`config.mk`:
```
export PLATFORM = ihp-sg13g2
export DESIGN_NAME = gemm_w_loader_flat
export DESIGN_NICKNAME = d
export VERILOG_FILES = /design/src/rtl/gemm_w_loader_pkg.sv /design/src/rtl/gemm_w_loader_if.sv /design/src/rtl/gemm_w_loader.sv /design/src/flat_wrapper.sv
export SDC_FILE = /design/constraint.sdc
export NUM_CORES = 1
export LEC_CHECK = 0
export BUFFER_PORTS_ARGS = -buffer_cell sg13g2_buf_2
export CAP_MARGIN = 20
export CORE_MARGIN = 20
export CORE_UTILIZATION = 50
export DETAILED_ROUTE_END_ITERATION = 12
export PLACE_DENSITY = 0.76
export SKIP_LAST_GASP = 1
export SYNTH_ARGS = -nofsm -noshare
export SYNTH_HDL_FRONTEND = slang
export SYNTH_SLANG_ARGS = --single-unit
```
`constraint.sdc`:
```
create_clock -name i_clk -period 1.5 [get_ports i_clk]
set_input_delay 0.15 -clock i_clk [delete_from_list [all_inputs] [get_ports i_clk]]
set_output_delay 0.15 -clock i_clk [all_outputs]
set_load 0.1 [all_outputs]
```
`src/rtl/gemm_w_loader_pkg.sv`:
```
// -----------------------------------------------------------------------------
// gemm_w_loader_pkg
//   Shared definitions for the GEMM weight loader: FSM state encoding,
//   default sizes shared with the weight buffers and PE array, and the
//   length-legality helper.
//   No ports (package).
// -----------------------------------------------------------------------------
package gemm_w_loader_pkg;

    localparam int DATA_WIDTH_DEF = 16;
    localparam int DEPTH_DEF      = 512;
    localparam int COLS_DEF       = 8;

    typedef enum logic [1:0] {
        ST_IDLE   = 2'd0,
        ST_CLR    = 2'd1,
        ST_LOAD   = 2'd2,
        ST_REWIND = 2'd3
    } state_e;

    // A load length is usable when it names at least one word and fits a buffer.
    function automatic logic len_legal(input int len, input int depth);
        return (len != 0) && (len <= depth);
    endfunction

endpackage

```
`src/rtl/gemm_w_loader_if.sv`:
```
// -----------------------------------------------------------------------------
// gemm_w_stream_if / gemm_w_buf_if
//   gemm_w_stream_if: weight stream into the loader.
//     data, valid : driven by the source (master)
//     ready       : driven by the sink (slave)
//     Handshake: a word transfers on every clock edge where valid and ready
//     are both high; the source holds data/valid stable until that edge, and
//     ready does not depend on valid.
//   gemm_w_buf_if: broadcast control bus from the loader (master) to the
//     per-column weight buffers (slave).
//     rst   : pointer reset, all columns
//     valid : per-column pointer advance
//     write : per-column write enable, only ever set together with valid
//     data  : write data, broadcast
// -----------------------------------------------------------------------------
interface gemm_w_stream_if #(
    parameter int DATA_WIDTH = 16
);
    logic [DATA_WIDTH-1:0] data;
    logic                  valid;
    logic                  ready;

    modport master (output data, output valid, input ready);
    modport slave  (input data, input valid, output ready);
endinterface

interface gemm_w_buf_if #(
    parameter int DATA_WIDTH = 16,
    parameter int COLS       = 8
);
    logic                  rst;
    logic [COLS-1:0]       valid;
    logic [COLS-1:0]       write;
    logic [DATA_WIDTH-1:0] data;

    modport master (output rst, output valid, output write, output data);
    modport slave  (input rst, input valid, input write, input data);
endinterface

```
`src/rtl/gemm_w_loader.sv`:
```
// -----------------------------------------------------------------------------
// gemm_w_loader
//   Fills COLS weight buffers column-major from a valid/ready stream
//   (i_len words per column), rewinds their pointers, then steps all columns
//   in lockstep for playback, rewinding automatically at the end of a pass.
// Ports:
//   i_clk, i_rst   clock, synchronous active-high reset
//   i_start        begin a load (IDLE only); i_len sampled with it
//   i_len          words per column, legal 1..DEPTH
//   s              weight stream (slave side)
//   i_step         advance all buffers one entry during playback
//   wbuf           buffer control bus (master side), all registered
//   o_busy         high in CLR/LOAD/REWIND
//   o_done         1-cycle pulse, load finished and pointers rewound
//   o_loaded       buffers hold a valid set, playback enabled
//   o_wrap         1-cycle pulse, playback pass completed
//   o_err          sticky, last start had an illegal length
//   state_dbg      current FSM state
// -----------------------------------------------------------------------------
module gemm_w_loader
    import gemm_w_loader_pkg::*;
#(
    parameter int DATA_WIDTH = DATA_WIDTH_DEF,
    parameter int DEPTH      = DEPTH_DEF,
    parameter int N_DEPTH    = $clog2(DEPTH),
    parameter int COLS       = COLS_DEF,
    parameter int N_COLS     = (COLS > 1) ? $clog2(COLS) : 1
) (
    input  logic               i_clk,
    input  logic               i_rst,
    input  logic               i_start,
    input  logic [N_DEPTH:0]   i_len,
    gemm_w_stream_if.slave     s,
    input  logic               i_step,
    gemm_w_buf_if.master       wbuf,
    output logic               o_busy,
    output logic               o_done,
    output logic               o_loaded,
    output logic               o_wrap,
    output logic               o_err,
    output state_e             state_dbg
);

    localparam logic [N_COLS-1:0] LAST_COL = N_COLS'(COLS - 1);

    state_e                state_q, state_d;
    logic [N_DEPTH:0]      len_q, len_d;
    logic [N_COLS-1:0]     col_q, col_d;
    logic [N_DEPTH:0]      word_q, word_d;
    logic [N_DEPTH:0]      k_q, k_d;
    logic                  loaded_q, loaded_d;
    logic                  err_q, err_d;
    logic                  rst_q, rst_d;
    logic [COLS-1:0]       valid_q, valid_d;
    logic [COLS-1:0]       write_q, write_d;
    logic [DATA_WIDTH-1:0] data_q, data_d;
    logic                  done_q, done_d;
    logic                  wrap_q, wrap_d;
    logic [N_DEPTH:0]      len_last;

    // Counters are one bit wider than the pointer so len == DEPTH compares
    // cleanly against len-1 without overflow.
    assign len_last = len_q - 1'b1;

    always_ff @(posedge i_clk) begin
        if (i_rst) begin
            state_q  <= ST_IDLE;
            len_q    <= '0;
            col_q    <= '0;
            word_q   <= '0;
            k_q      <= '0;
            loaded_q <= 1'b0;
            err_q    <= 1'b0;
            rst_q    <= 1'b0;
            valid_q  <= '0;
            write_q  <= '0;
            data_q   <= '0;
            done_q   <= 1'b0;
            wrap_q   <= 1'b0;
        end else begin
            state_q  <= state_d;
            len_q    <= len_d;
            col_q    <= col_d;
            word_q   <= word_d;
            k_q      <= k_d;
            loaded_q <= loaded_d;
            err_q    <= err_d;
            rst_q    <= rst_d;
            valid_q  <= valid_d;
            write_q  <= write_d;
            data_q   <= data_d;
            done_q   <= done_d;
            wrap_q   <= wrap_d;
        end
    end

    always_comb begin
        state_d  = state_q;
        len_d    = len_q;
        col_d    = col_q;
        word_d   = word_q;
        k_d      = k_q;
        loaded_d = loaded_q;
        err_d    = err_q;
        rst_d    = 1'b0;
        valid_d  = '0;
        write_d  = '0;
        data_d   = data_q;
        done_d   = 1'b0;
        wrap_d   = 1'b0;

        unique case (state_q)
            ST_IDLE: begin
                // A start (legal or not) takes priority and drops any step.
                if (i_start) begin
                    if (len_legal(32'(i_len), DEPTH)) begin
                        len_d    = i_len;
                        loaded_d = 1'b0;
                        err_d    = 1'b0;
                        k_d      = '0;
                        state_d  = ST_CLR;
                    end else begin
                        err_d = 1'b1;
                    end
                end else if (i_step && loaded_q) begin
                    // Last entry of the pass rewinds instead of advancing, so
                    // pointers never reach entries beyond len.
                    if (k_q == len_last) begin
                        rst_d  = 1'b1;
                        wrap_d = 1'b1;
                        k_d    = '0;
                    end else begin
                        valid_d = '1;
                        k_d     = k_q + 1'b1;
                    end
                end
            end
            ST_CLR: begin
                rst_d   = 1'b1;
                col_d   = '0;
                word_d  = '0;
                state_d = ST_LOAD;
            end
            ST_LOAD: begin
                if (s.valid) begin
                    valid_d[col_q] = 1'b1;
                    write_d[col_q] = 1'b1;
                    data_d         = s.data;
                    if (word_q == len_last) begin
                        word_d = '0;
                        col_d  = col_q + 1'b1;
                        if (col_q == LAST_COL) begin
                            state_d = ST_REWIND;
                        end
                    end else begin
                        word_d = word_q + 1'b1;
                    end
                end
            end
            ST_REWIND: begin
                rst_d    = 1'b1;
                done_d   = 1'b1;
                loaded_d = 1'b1;
                k_d      = '0;
                state_d  = ST_IDLE;
            end
            default: state_d = ST_IDLE;
        endcase
    end

    assign s.ready    = (state_q == ST_LOAD);
    assign wbuf.rst   = rst_q;
    assign wbuf.valid = valid_q;
    assign wbuf.write = write_q;
    assign wbuf.data  = data_q;
    assign o_busy     = (state_q != ST_IDLE);
    assign o_done     = done_q;
    assign o_loaded   = loaded_q;
    assign o_wrap     = wrap_q;
    assign o_err      = err_q;
    assign state_dbg  = state_q;

endmodule

```
`src/flat_wrapper.sv`:
```
// flat-port wrapper written by rule: the top's interface ports become plain ports
module gemm_w_loader_flat import gemm_w_loader_pkg::*;
#(
    parameter int DATA_WIDTH = DATA_WIDTH_DEF,
    parameter int DEPTH      = DEPTH_DEF,
    parameter int N_DEPTH    = $clog2(DEPTH),
    parameter int COLS       = COLS_DEF,
    parameter int N_COLS     = (COLS > 1) ? $clog2(COLS) : 1
)
  (i_clk, i_rst, i_start, i_len, i_step, o_busy, o_done, o_loaded, o_wrap, o_err, state_dbg, s_data, s_valid, s_ready, wbuf_rst, wbuf_valid, wbuf_write, wbuf_data);
  gemm_w_stream_if #(.DATA_WIDTH(DATA_WIDTH)) s_i ();
  gemm_w_buf_if #(.DATA_WIDTH(DATA_WIDTH), .COLS(COLS)) wbuf_i ();
  input  logic i_clk;
  input  logic i_rst;
  input  logic i_start;
  input  logic [N_DEPTH:0] i_len;
  input  logic i_step;
  output logic o_busy;
  output logic o_done;
  output logic o_loaded;
  output logic o_wrap;
  output logic o_err;
  output state_e state_dbg;
  input wire logic [$bits(s_i.data)-1:0] s_data;
  input wire logic [$bits(s_i.valid)-1:0] s_valid;
  output wire logic [$bits(s_i.ready)-1:0] s_ready;
  output wire logic [$bits(wbuf_i.rst)-1:0] wbuf_rst;
  output wire logic [$bits(wbuf_i.valid)-1:0] wbuf_valid;
  output wire logic [$bits(wbuf_i.write)-1:0] wbuf_write;
  output wire logic [$bits(wbuf_i.data)-1:0] wbuf_data;
  assign s_i.data = s_data;
  assign s_i.valid = s_valid;
  assign s_ready = s_i.ready;
  assign wbuf_rst = wbuf_i.rst;
  assign wbuf_valid = wbuf_i.valid;
  assign wbuf_write = wbuf_i.write;
  assign wbuf_data = wbuf_i.data;
  gemm_w_loader #(.DATA_WIDTH(DATA_WIDTH), .DEPTH(DEPTH), .N_DEPTH(N_DEPTH), .COLS(COLS), .N_COLS(N_COLS)) u_core (.i_clk(i_clk), .i_rst(i_rst), .i_start(i_start), .i_len(i_len), .s(s_i), .i_step(i_step), .wbuf(wbuf_i), .o_busy(o_busy), .o_done(o_done), .o_loaded(o_loaded), .o_wrap(o_wrap), .o_err(o_err), .state_dbg(state_dbg));
endmodule
```
==> results.ini, run 1 <==
[status]
status=finished, violations left
violations=fanout limit, setup timing

[die]
start_util=0.530
die_y_um=160
coreArea_sq_mm=0.0135
io_pins=72
dieArea_sq_mm=0.0255
rows=30
die_w_um=160
n_tap_cell=0

[worst_setup_path]
path_max_fanout=4
cp.required_ns=1.71
r2r_cells=12
startpoint_type=flip-flop
worstSetupPathType=reg -> reg
crit_arrival_ns=1.73
end_kind=flip-flop

[worst_hold_path]
min_path_cells=3
hp-class=in -> reg

[grt]
grt_pass1_vias=3565
grt_antenna_before_repair=0
grt_max_degree=17
groute.usage.overall=0.0764
overflow=0
grt_pass1_wl_um=22500

[yosys]
avgSynthCellArea_sq_um=15.9
synth_ff_type=dfrbpq_1
ys_seq_elements=72
synth.distinct_cells=35
synth_warnings=1
synth_area_sq_mm=0.00716
ys_seq_area_frac=0.493
synthCells=450

[run]
max_cap_viol_count=0

[sta]
max_slew_margin=0.907
finalClockSkew_ns=0.00507
rsz0062_at_grt=yes
period_minus_slack_ns=1.52
min_period_over_period=1.02
drv_fanout=1
setup_ws_ns=-0.0242
fmax_ghz=0.656
worst_slew_pin_slew_ns=0.233
final_hold_viol_count=0
setup_viol=10
slew_viol_final=0

[routing]
drt-total-wl_um=14500
post-route-drc-count=0
first_pass_iters=4
vias_per_cell=5.37
drtIter0Drc=252
wl_per_cell_um=21.6
vias=3611
final_antenna_net_count=0

[finish]
nets=691
layout_commonest_cell=buf_2
layout_common_cells=buf_2 (81), tiehi (72), nand2_1 (69)
antenna_cells=0
drive_gt1_frac=0.202
synthToLayoutAreaGrowth_pct=30.9
postLayoutCoreUtil=0.694

[cts]
cts_max_path_buffers=2
clkLatencyLatePin_ns=0.33
cts_max_level=4
clock-root-buffer=buf_4
numClockSinks=72
clk_pin_slew_ns=0.04
cts_made_buffers=17
cts_tree=done

[place]
place_congestion=0.542
dpl_worst_slack_ns=-0.0809
dp_hpwl_um=11000
numPortBuffers=71

[power_and_ir_drop]
cellLeakagePower_uw=0.315
ir_drop_mv=7.56
power-per-cell-area_mw_per_mm2=480

## cell families after synthesis
kind of cell / Yosys count / synth area share
flops: 72 / 0.493
xor+xnor: 25 / 0.0507
compound gates: 63 / 0.0854
buf+inv: 59 / 0.0723
other cells: 1 / 0.00101
simple gates: 217 / 0.264
mux: 13 / 0.0332
## Yosys cell counts, drive strengths merged, types with 9 or more instances
cell type	count	area, sq um
nand3	17	154
xnor2	19	276
nand2	72	526
inv	23	125
nor2b	14	127
mux2	13	238
nor4	9	98.0
a21oi	31	281
o21ai	20	181
nor3	15	158
nand4	9	98.0
and2	15	136
buf	36	392
dfrbpq	72	3530
nor2	37	269
## per-stage QoR
step                cell area, sq um  total power [uW]  setup TNS (ns)  std cells  hold slack (ns)
floorplan                       7710              2960         -0.0530        521            0.249
global placement                8420              3040          -0.250        616            0.285
detailed placement              8420              3050          -0.986        616            0.287
CTS                             9230              4500               0        669           0.0320
global route                    9370              4640           -2.39        672           0.0307
finish                          9370              4490          -0.110        672           0.0484
## final cells by class
| cell class | instances | area, sq um |
|---|---|---|
| tie cells | 72 | 523 |
| fillers | 639 | 4130 |
| inverters | 23 | 136 |
| clock inverters | 8 | 43.5 |
| repair buffers | 156 | 1510 |
| flip-flops and latches | 72 | 3540 |
| clock buffers | 23 | 435 |
| multi-input cells | 318 | 3190 |
## routing by layer
metal	vias up	wire length, um	track usage
Metal1	1918	-	-
Metal5	-	0	0
Metal3	94	5560	0.106
Metal4	0	471	0.00106
Metal2	1599	8480	0.211
## report_power, final
part,switching (uW),internal (uW)
registers,18.7,2640
clock network,551,863
logic,245,178
total,814,3680
## registers in the layout (all words and copies together), names as in the netlist
| name | cells |
|---|---|
| u_core.wbuf.valid | 8 |
| u_core.o_loaded | 1 |
| u_core.wbuf.write | 8 |
| u_core.o_err | 1 |
| u_core.wbuf.data | 16 |
| u_core.o_wrap | 1 |
| u_core.word_q | 10 |
| u_core.col_q | 3 |
| u_core.wbuf.rst | 1 |
| u_core.o_done | 1 |
| u_core.k_q | 10 |
| u_core.state_dbg | 2 |
| u_core.len_q | 10 |
## worst max-delay path, cell delays in order (launching register included)
cell and delay, ns:
dfrbpq_2 0.20, buf_1 0.11, nor2_1 0.05, a21oi_1 0.09, buf_1 0.11, o21ai_1 0.08, a221oi_1 0.18, nand4_1 0.14
buf_2 0.12, buf_2 0.08, buf_1 0.08, nor2_2 0.07, a21o_1 0.09
## timing repair
item	4_1_cts	5_1_grt
setup buffers	3	5
hold endpoints to repair	17	0
gates resized for setup	1	27
pin swaps	2	24
setup endpoints to repair	23	35
hold buffers	19	0
## final timing paths
check                                    startpoint                                 to  slack [ns]
setup / recovery       u_core.len_q[3]$_SDFFE_PP0P_         u_core.wbuf.rst$_SDFF_PP0_       -0.02
hold / removal                             i_len[9]       u_core.len_q[9]$_SDFFE_PP0P_        0.05
setup reg to reg       u_core.len_q[3]$_SDFFE_PP0P_         u_core.wbuf.rst$_SDFF_PP0_       -0.02
hold reg to reg   u_core.wbuf.data[12]$_SDFFE_PP0P_  u_core.wbuf.data[12]$_SDFFE_PP0P_        0.30
(Power assumes the default switching activity.)
==> run 2: changes to the inputs <==
- REMOVE_ABC_BUFFERS: default -> 1
==> run 2 against run 1 <==
Compared with the run above:
- the run still ends with fanout limit, setup timing unresolved
- clock power down 4%
- maximum frequency fell by 0.18%
- final cell count shrank 3.7%
- clock-buffer cell count is 6 lower
- clock skew about the same
- hold slack got worse by 0.016 ns
- power down 1.9%
- highest routed layer unchanged
==> results.ini, run 2 (synthesized netlist as in run 1, its figures left out) <==
[die]
coreArea_sq_mm=0.0135
n_tap_cell=0
rows=30
start_util=0.530
die_w_um=160
die_y_um=160
dieArea_sq_mm=0.0255
io_pins=72

[grt]
grt_max_degree=17
grtUsagemetal4=0
groute.layer.metal2.usage=0.203
grt_antenna_before_repair=0
grt_pass1_wl_um=21300
busiest_layer=Metal2
groute.usage.overall=0.0734
overflow=0
use_metal3=0.103
grt_pass1_vias=3361

[worst_setup_path]
crit_arrival_ns=1.74
worstSetupPathType=reg -> reg
end_kind=flip-flop
reg2reg_to=u_core.k_q[5]$_SDFFE_PP0P_
startpoint_type=flip-flop
r2r_start=u_core.len_q[5]$_SDFFE_PP0P_
cp.required_ns=1.71
r2r_cells=9
rrSetupSlack_ns=-0.03
path_max_fanout=8

[cts]
cts_max_level=4
clk_pin_slew_ns=0.03
clkLatencyLatePin_ns=0.33
cts_max_path_buffers=2
cts_made_buffers=17
cts_tree=done
clock-root-buffer=buf_4
numClockSinks=72

[place]
place_congestion=0.520
placed_cells=596
dp_hpwl_um=10600
numPortBuffers=71
place_area_sq_mm=0.00825

[sta]
fmax_ghz=0.655
period_minus_slack_ns=1.53
finalClockSkew_ns=0.00553
rsz0062_at_grt=yes
min_period_over_period=1.02
max_slew_margin=0.895
final_hold_viol_count=0
slew_viol_final=0
drv_fanout=1
tns_ns=-0.246
worst_slew_pin_slew_ns=0.262
setup_viol=12
setup_ws_ns=-0.0270

[routing]
drtIter0Drc=210
final_antenna_net_count=0
post-route-drc-count=0
vias_per_cell=5.38
first_pass_iters=4
wl_per_cell_um=21.6
drt-total-wl_um=14000
vias=3481

[power_and_ir_drop]
ir_drop_mv=7.07
cellLeakagePower_uw=0.326
power_frac_clock=0.305
pwr-share-comb=0.092
power.internal_uw=3620
p_sw_uw=783
p_sw_frac=0.178
seqPwrFrac=0.603
power-per-cell-area_mw_per_mm2=482

[worst_hold_path]
min_to=u_core.state_dbg[0]$_SDFFE_PP0P_
min_path_cells=3
hp-start=i_start
hp-class=in -> reg

[finish]
drive_gt1_frac=0.195
fill_cells=661
layout_common_cells=buf_2 (81), tiehi (72), nand2_1 (70)
antenna_cells=0
largest_reg_flops=16
layout_commonest_cell=buf_2
synthToLayoutAreaGrowth_pct=27.8
finalNonFillerCells=647
final_area_sq_mm=0.00915
nets=672

[status]
violations=fanout limit, setup timing
status=finished, violations left

[run]
max_cap_viol_count=0

## run 2: cell count changes in the layout (fill, tap and decap cells not counted), sizes merged
| cell | delta |
|---|---|
| dlygate4sd3 | -3 |
| buf | -22 |
## run 2: worst max path at each step
stage	end	cells past startpoint	slack (ns)	startpoint
after global routing	u_core.k_q[5]$_SDFFE_PP0P_	9	-0.09	u_core.len_q[6]$_SDFFE_PP0P_
after floorplan	u_core.word_q[2]$_SDFFE_PP0P_	7	-0.66	u_core.state_dbg[1]$_SDFFE_PP0P_
after global placement	u_core.k_q[6]$_SDFFE_PP0P_	9	0.005	i_len[3]
final	u_core.k_q[5]$_SDFFE_PP0P_	9	-0.03	u_core.len_q[5]$_SDFFE_PP0P_
after CTS	u_core.k_q[5]$_SDFFE_PP0P_	10	-0.002	u_core.len_q[6]$_SDFFE_PP0P_
after detailed placement	u_core.word_q[6]$_SDFFE_PP0P_	9	-0.05	u_core.len_q[3]$_SDFFE_PP0P_
## run 2: worst max-delay path, cell delays in order (launching register included)
cell and delay (ns):
dfrbpq_2 0.20, or4_1 0.24, nor3_2 0.16, mux2_2 0.22
nand3_1 0.05, nand4_1 0.13, buf_2 0.13, o21ai_1 0.10
buf_4 0.14, nor2_1 0.04
## run 2: final cells by class
| type | count | area, sq um | area share |
|---|---|---|---|
| sequential | 72 | 3540 | 0.387 |
| clock inverter | 8 | 43.5 | 0.00476 |
| clock buffer | 17 | 392 | 0.0428 |
| multi-input combinational | 318 | 3150 | 0.344 |
| inverter | 23 | 125 | 0.0137 |
| tie | 72 | 523 | 0.0571 |
| timing repair buffer | 137 | 1380 | 0.151 |
## run 2: routing by layer
layer   wire, um  vias up  share of wire
Metal1         -     1863              -
Metal2      8210     1540           0.59
Metal3      5330       78           0.38
Metal4       456        0          0.033
Metal5         0        -              0
## run 2: repair_timing
action,CTS,global route
cloned,0,0
setup buffers,4,6
pin swaps,7,21
setup endpoints to repair,28,32
hold endpoints to repair,16,0
hold buffers,16,0
resized for setup,9,17
## run 2: power by group through the flow
stage                     combinational, uW  sequential [uW]  clock (uW)
final                                   404             2660        1350
after global routing                    433             2660        1450
after CTS                               383             2650        1370
after detailed placement                348             2680           0
after global placement                  343             2680           0
after floorplan                         182             2730           0
## run 2: through the flow
| stage | util | worst slack, ns | hold WS, ns | power [uW] |
|---|---|---|---|---|
| after floorplan | - | -0.662 | 0.203 | 2910 |
| after global placement | 0.611 | 0.00546 | 0.285 | 3020 |
| after detailed placement | 0.611 | -0.0476 | 0.290 | 3030 |
| after CTS | 0.668 | -0.00200 | 0.0231 | 4410 |
| after global routing | 0.678 | -0.0875 | 0.00566 | 4540 |
| final | 0.678 | -0.0270 | 0.0323 | 4400 |
==> run 3: changes to the inputs <==
- SKIP_LAST_GASP: 1 -> default
- clock period: 1.5 -> 1.3 ns (I/O delays scaled with it)
==> run 3 against run 2 <==
Compared with the run above:
- sequential power rose by 15%
- register-to-register slack got worse by 0.16 ns
- first-iteration DRC count rose by 2.9%
- sequential cell count did not move
- final cell count rose by 9.6%
- largest power group unchanged
- via count rose by 8.2%
- sequential share of layout area fell by 2.1 points
- clock-buffer cell count did not move
- the flow still finishes with violations (fanout limit, setup timing)
- hold slack got worse by 0.019 ns
- critical path depth rose by 2
- worst setup slack got worse by 0.16 ns
==> results.ini, run 3 (synthesized netlist as in run 1, its figures left out) <==
[status]
status=finished, violations left
violations=fanout limit, setup timing

[worst_setup_path]
path_max_fanout=8
startpoint_type=flip-flop
crit_slowest_cell=dfrbpq_2
crit_arrival_ns=1.71
reg2reg_to=u_core.k_q[4]$_SDFFE_PP0P_
r2r_start=u_core.len_q[2]$_SDFFE_PP0P_
cp.required_ns=1.52
rrSetupSlack_ns=-0.19
cp_slowest_stage_delay_ns=0.20
worstSetupPathType=reg -> reg
r2r_cells=11
path_cells=buf_1 -> or3_1 -> nor3_2 -> buf_1 -> nand3_1 -> nand3_1 -> nand4_1 -> buf_4 -> o21ai_1 -> buf_4 -> nor2_1
end_kind=flip-flop

[place]
dp_hpwl_um=11700
numPortBuffers=71
place_congestion=0.522
dpl_worst_slack_ns=-0.237
placed_cells=647

[power_and_ir_drop]
p_sw_frac=0.183
power.internal_uw=4210
ir_drop_mv=6.99
cellLeakagePower_uw=0.296
p_sw_uw=941
finalPower_uw=5150
seqPwrFrac=0.594
power_frac_clock=0.304
power-per-cell-area_mw_per_mm2=532
pwr-share-comb=0.103

[finish]
regArea_sq_mm=0.00354
fill_cells=647
synthToLayoutAreaGrowth_pct=35.4
nets=734
layout_commonest_cell=buf_1
antenna_cells=0
layout_common_cells=buf_1 (89), buf_2 (83), tiehi (72)
multi_input_area_sq_mm=0.00321
drive_gt1_frac=0.200
finalNonFillerCells=709
largest_reg_flops=16

[sta]
hold_ws_ns=0.0137
drv_fanout=1
worst_slew_pin_slew_ns=0.235
min_period_over_period=1.15
rsz0062_at_grt=yes
max_slew_margin=0.906
setup_ws_ns=-0.190
finalClockSkew_ns=0.00397
setup_viol=34
slew_viol_final=0
fmax_ghz=0.671
final_hold_viol_count=0
period_minus_slack_ns=1.49

[worst_hold_path]
hp-start=i_start
min_path_cells=3
hp-class=in -> reg
min_to=u_core.state_dbg[0]$_SDFFE_PP0P_

[routing]
vias=3768
vias_per_cell=5.31
drt-total-wl_um=15500
wl_per_cell_um=21.9
post-route-drc-count=0
final_antenna_net_count=0
first_pass_iters=4
drtIter0Drc=216

[cts]
cts_tree=done
clkLatencyLatePin_ns=0.33
numClockSinks=72
cts_max_level=4
cts_max_path_buffers=2
clock-root-buffer=buf_4
clk_pin_slew_ns=0.03
cts_made_buffers=17

[die]
start_util=0.530
dieArea_sq_mm=0.0255
n_tap_cell=0
die_y_um=160
rows=30
die_w_um=160
coreArea_sq_mm=0.0135
io_pins=72

[grt]
grt_pass1_vias=3748
overflow=0
grt_max_degree=17
grt_antenna_before_repair=0
grt_pass1_wl_um=24100
groute.usage.overall=0.0823

[run]
max_cap_viol_count=0

-- run 3: stage by stage --
step	utilization	instance area, sq um	TNS [ns]
CTS	0.707	9550	-3.89
global placement	0.640	8640	-5.11
global route	0.718	9690	-6.70
detailed placement	0.640	8640	-6.48
floorplan	-	7280	-31.48
finish	0.718	9690	-4.40
-- run 3: worst max-delay path by stage --
stage	start	endpoint	slack [ns]	depth (start not counted)
floorplan	u_core.state_dbg[1]$_SDFFE_PP0P_	u_core.word_q[2]$_SDFFE_PP0P_	-0.86	7
global placement	u_core.len_q[4]$_SDFFE_PP0P_	u_core.col_q[0]$_SDFFE_PP0P_	-0.21	7
detailed placement	u_core.len_q[3]$_SDFFE_PP0P_	u_core.col_q[0]$_SDFFE_PP0P_	-0.24	8
CTS	u_core.len_q[3]$_SDFFE_PP0P_	u_core.col_q[0]$_SDFFE_PP0P_	-0.16	8
global route	u_core.len_q[1]$_SDFFE_PP0P_	u_core.k_q[5]$_SDFFE_PP0P_	-0.29	10
finish	u_core.len_q[2]$_SDFFE_PP0P_	u_core.k_q[4]$_SDFFE_PP0P_	-0.19	11
-- run 3: final cells by class --
| class | instances | share of cell area |
|---|---|---|
| sequential | 72 | 0.365 |
| multi-input combinational | 318 | 0.331 |
| timing repair buffer | 199 | 0.192 |
| tie | 72 | 0.0539 |
| clock buffer | 17 | 0.0404 |
| inverter | 23 | 0.0129 |
| clock inverter | 8 | 0.00449 |
-- run 3: worst max-delay path, delay by kind of cell (launching register included) --
family	cells	cell delay [ns]
flops	1	0.20
buf+inv	4	0.45
simple gates	6	0.63
compound gates	1	0.10
-- run 3: per-layer routing --
layer   GRT usage  part of all wire  wire length, um  up-vias
Metal5          0            0.0015               24        -
Metal4    0.00142             0.047              730        6
Metal3      0.113              0.37             5710      143
Metal2      0.229              0.58             9070     1626
Metal1          -                 -                -     1993
-- run 3: what timing repair did --
item | in CTS | in global routing
resized for setup | 27 | 15
hold buffers | 16 | 1
hold endpoints to repair | 16 | 1
setup buffers | 13 | 10
setup endpoints to repair | 35 | 37
pin swaps | 22 | 29
-- run 3: power by group through the flow --
stage / Sequential (uW) / Combinational, uW / Clock (uW)
6_report: 3060 / 529 / 1560
5_1_grt: 3060 / 571 / 1670
4_1_cts: 3060 / 503 / 1590
3_5_place_dp: 3090 / 442 / 0
3_3_place_gp: 3080 / 429 / 0
2_1_floorplan: 3150 / 210 / 0
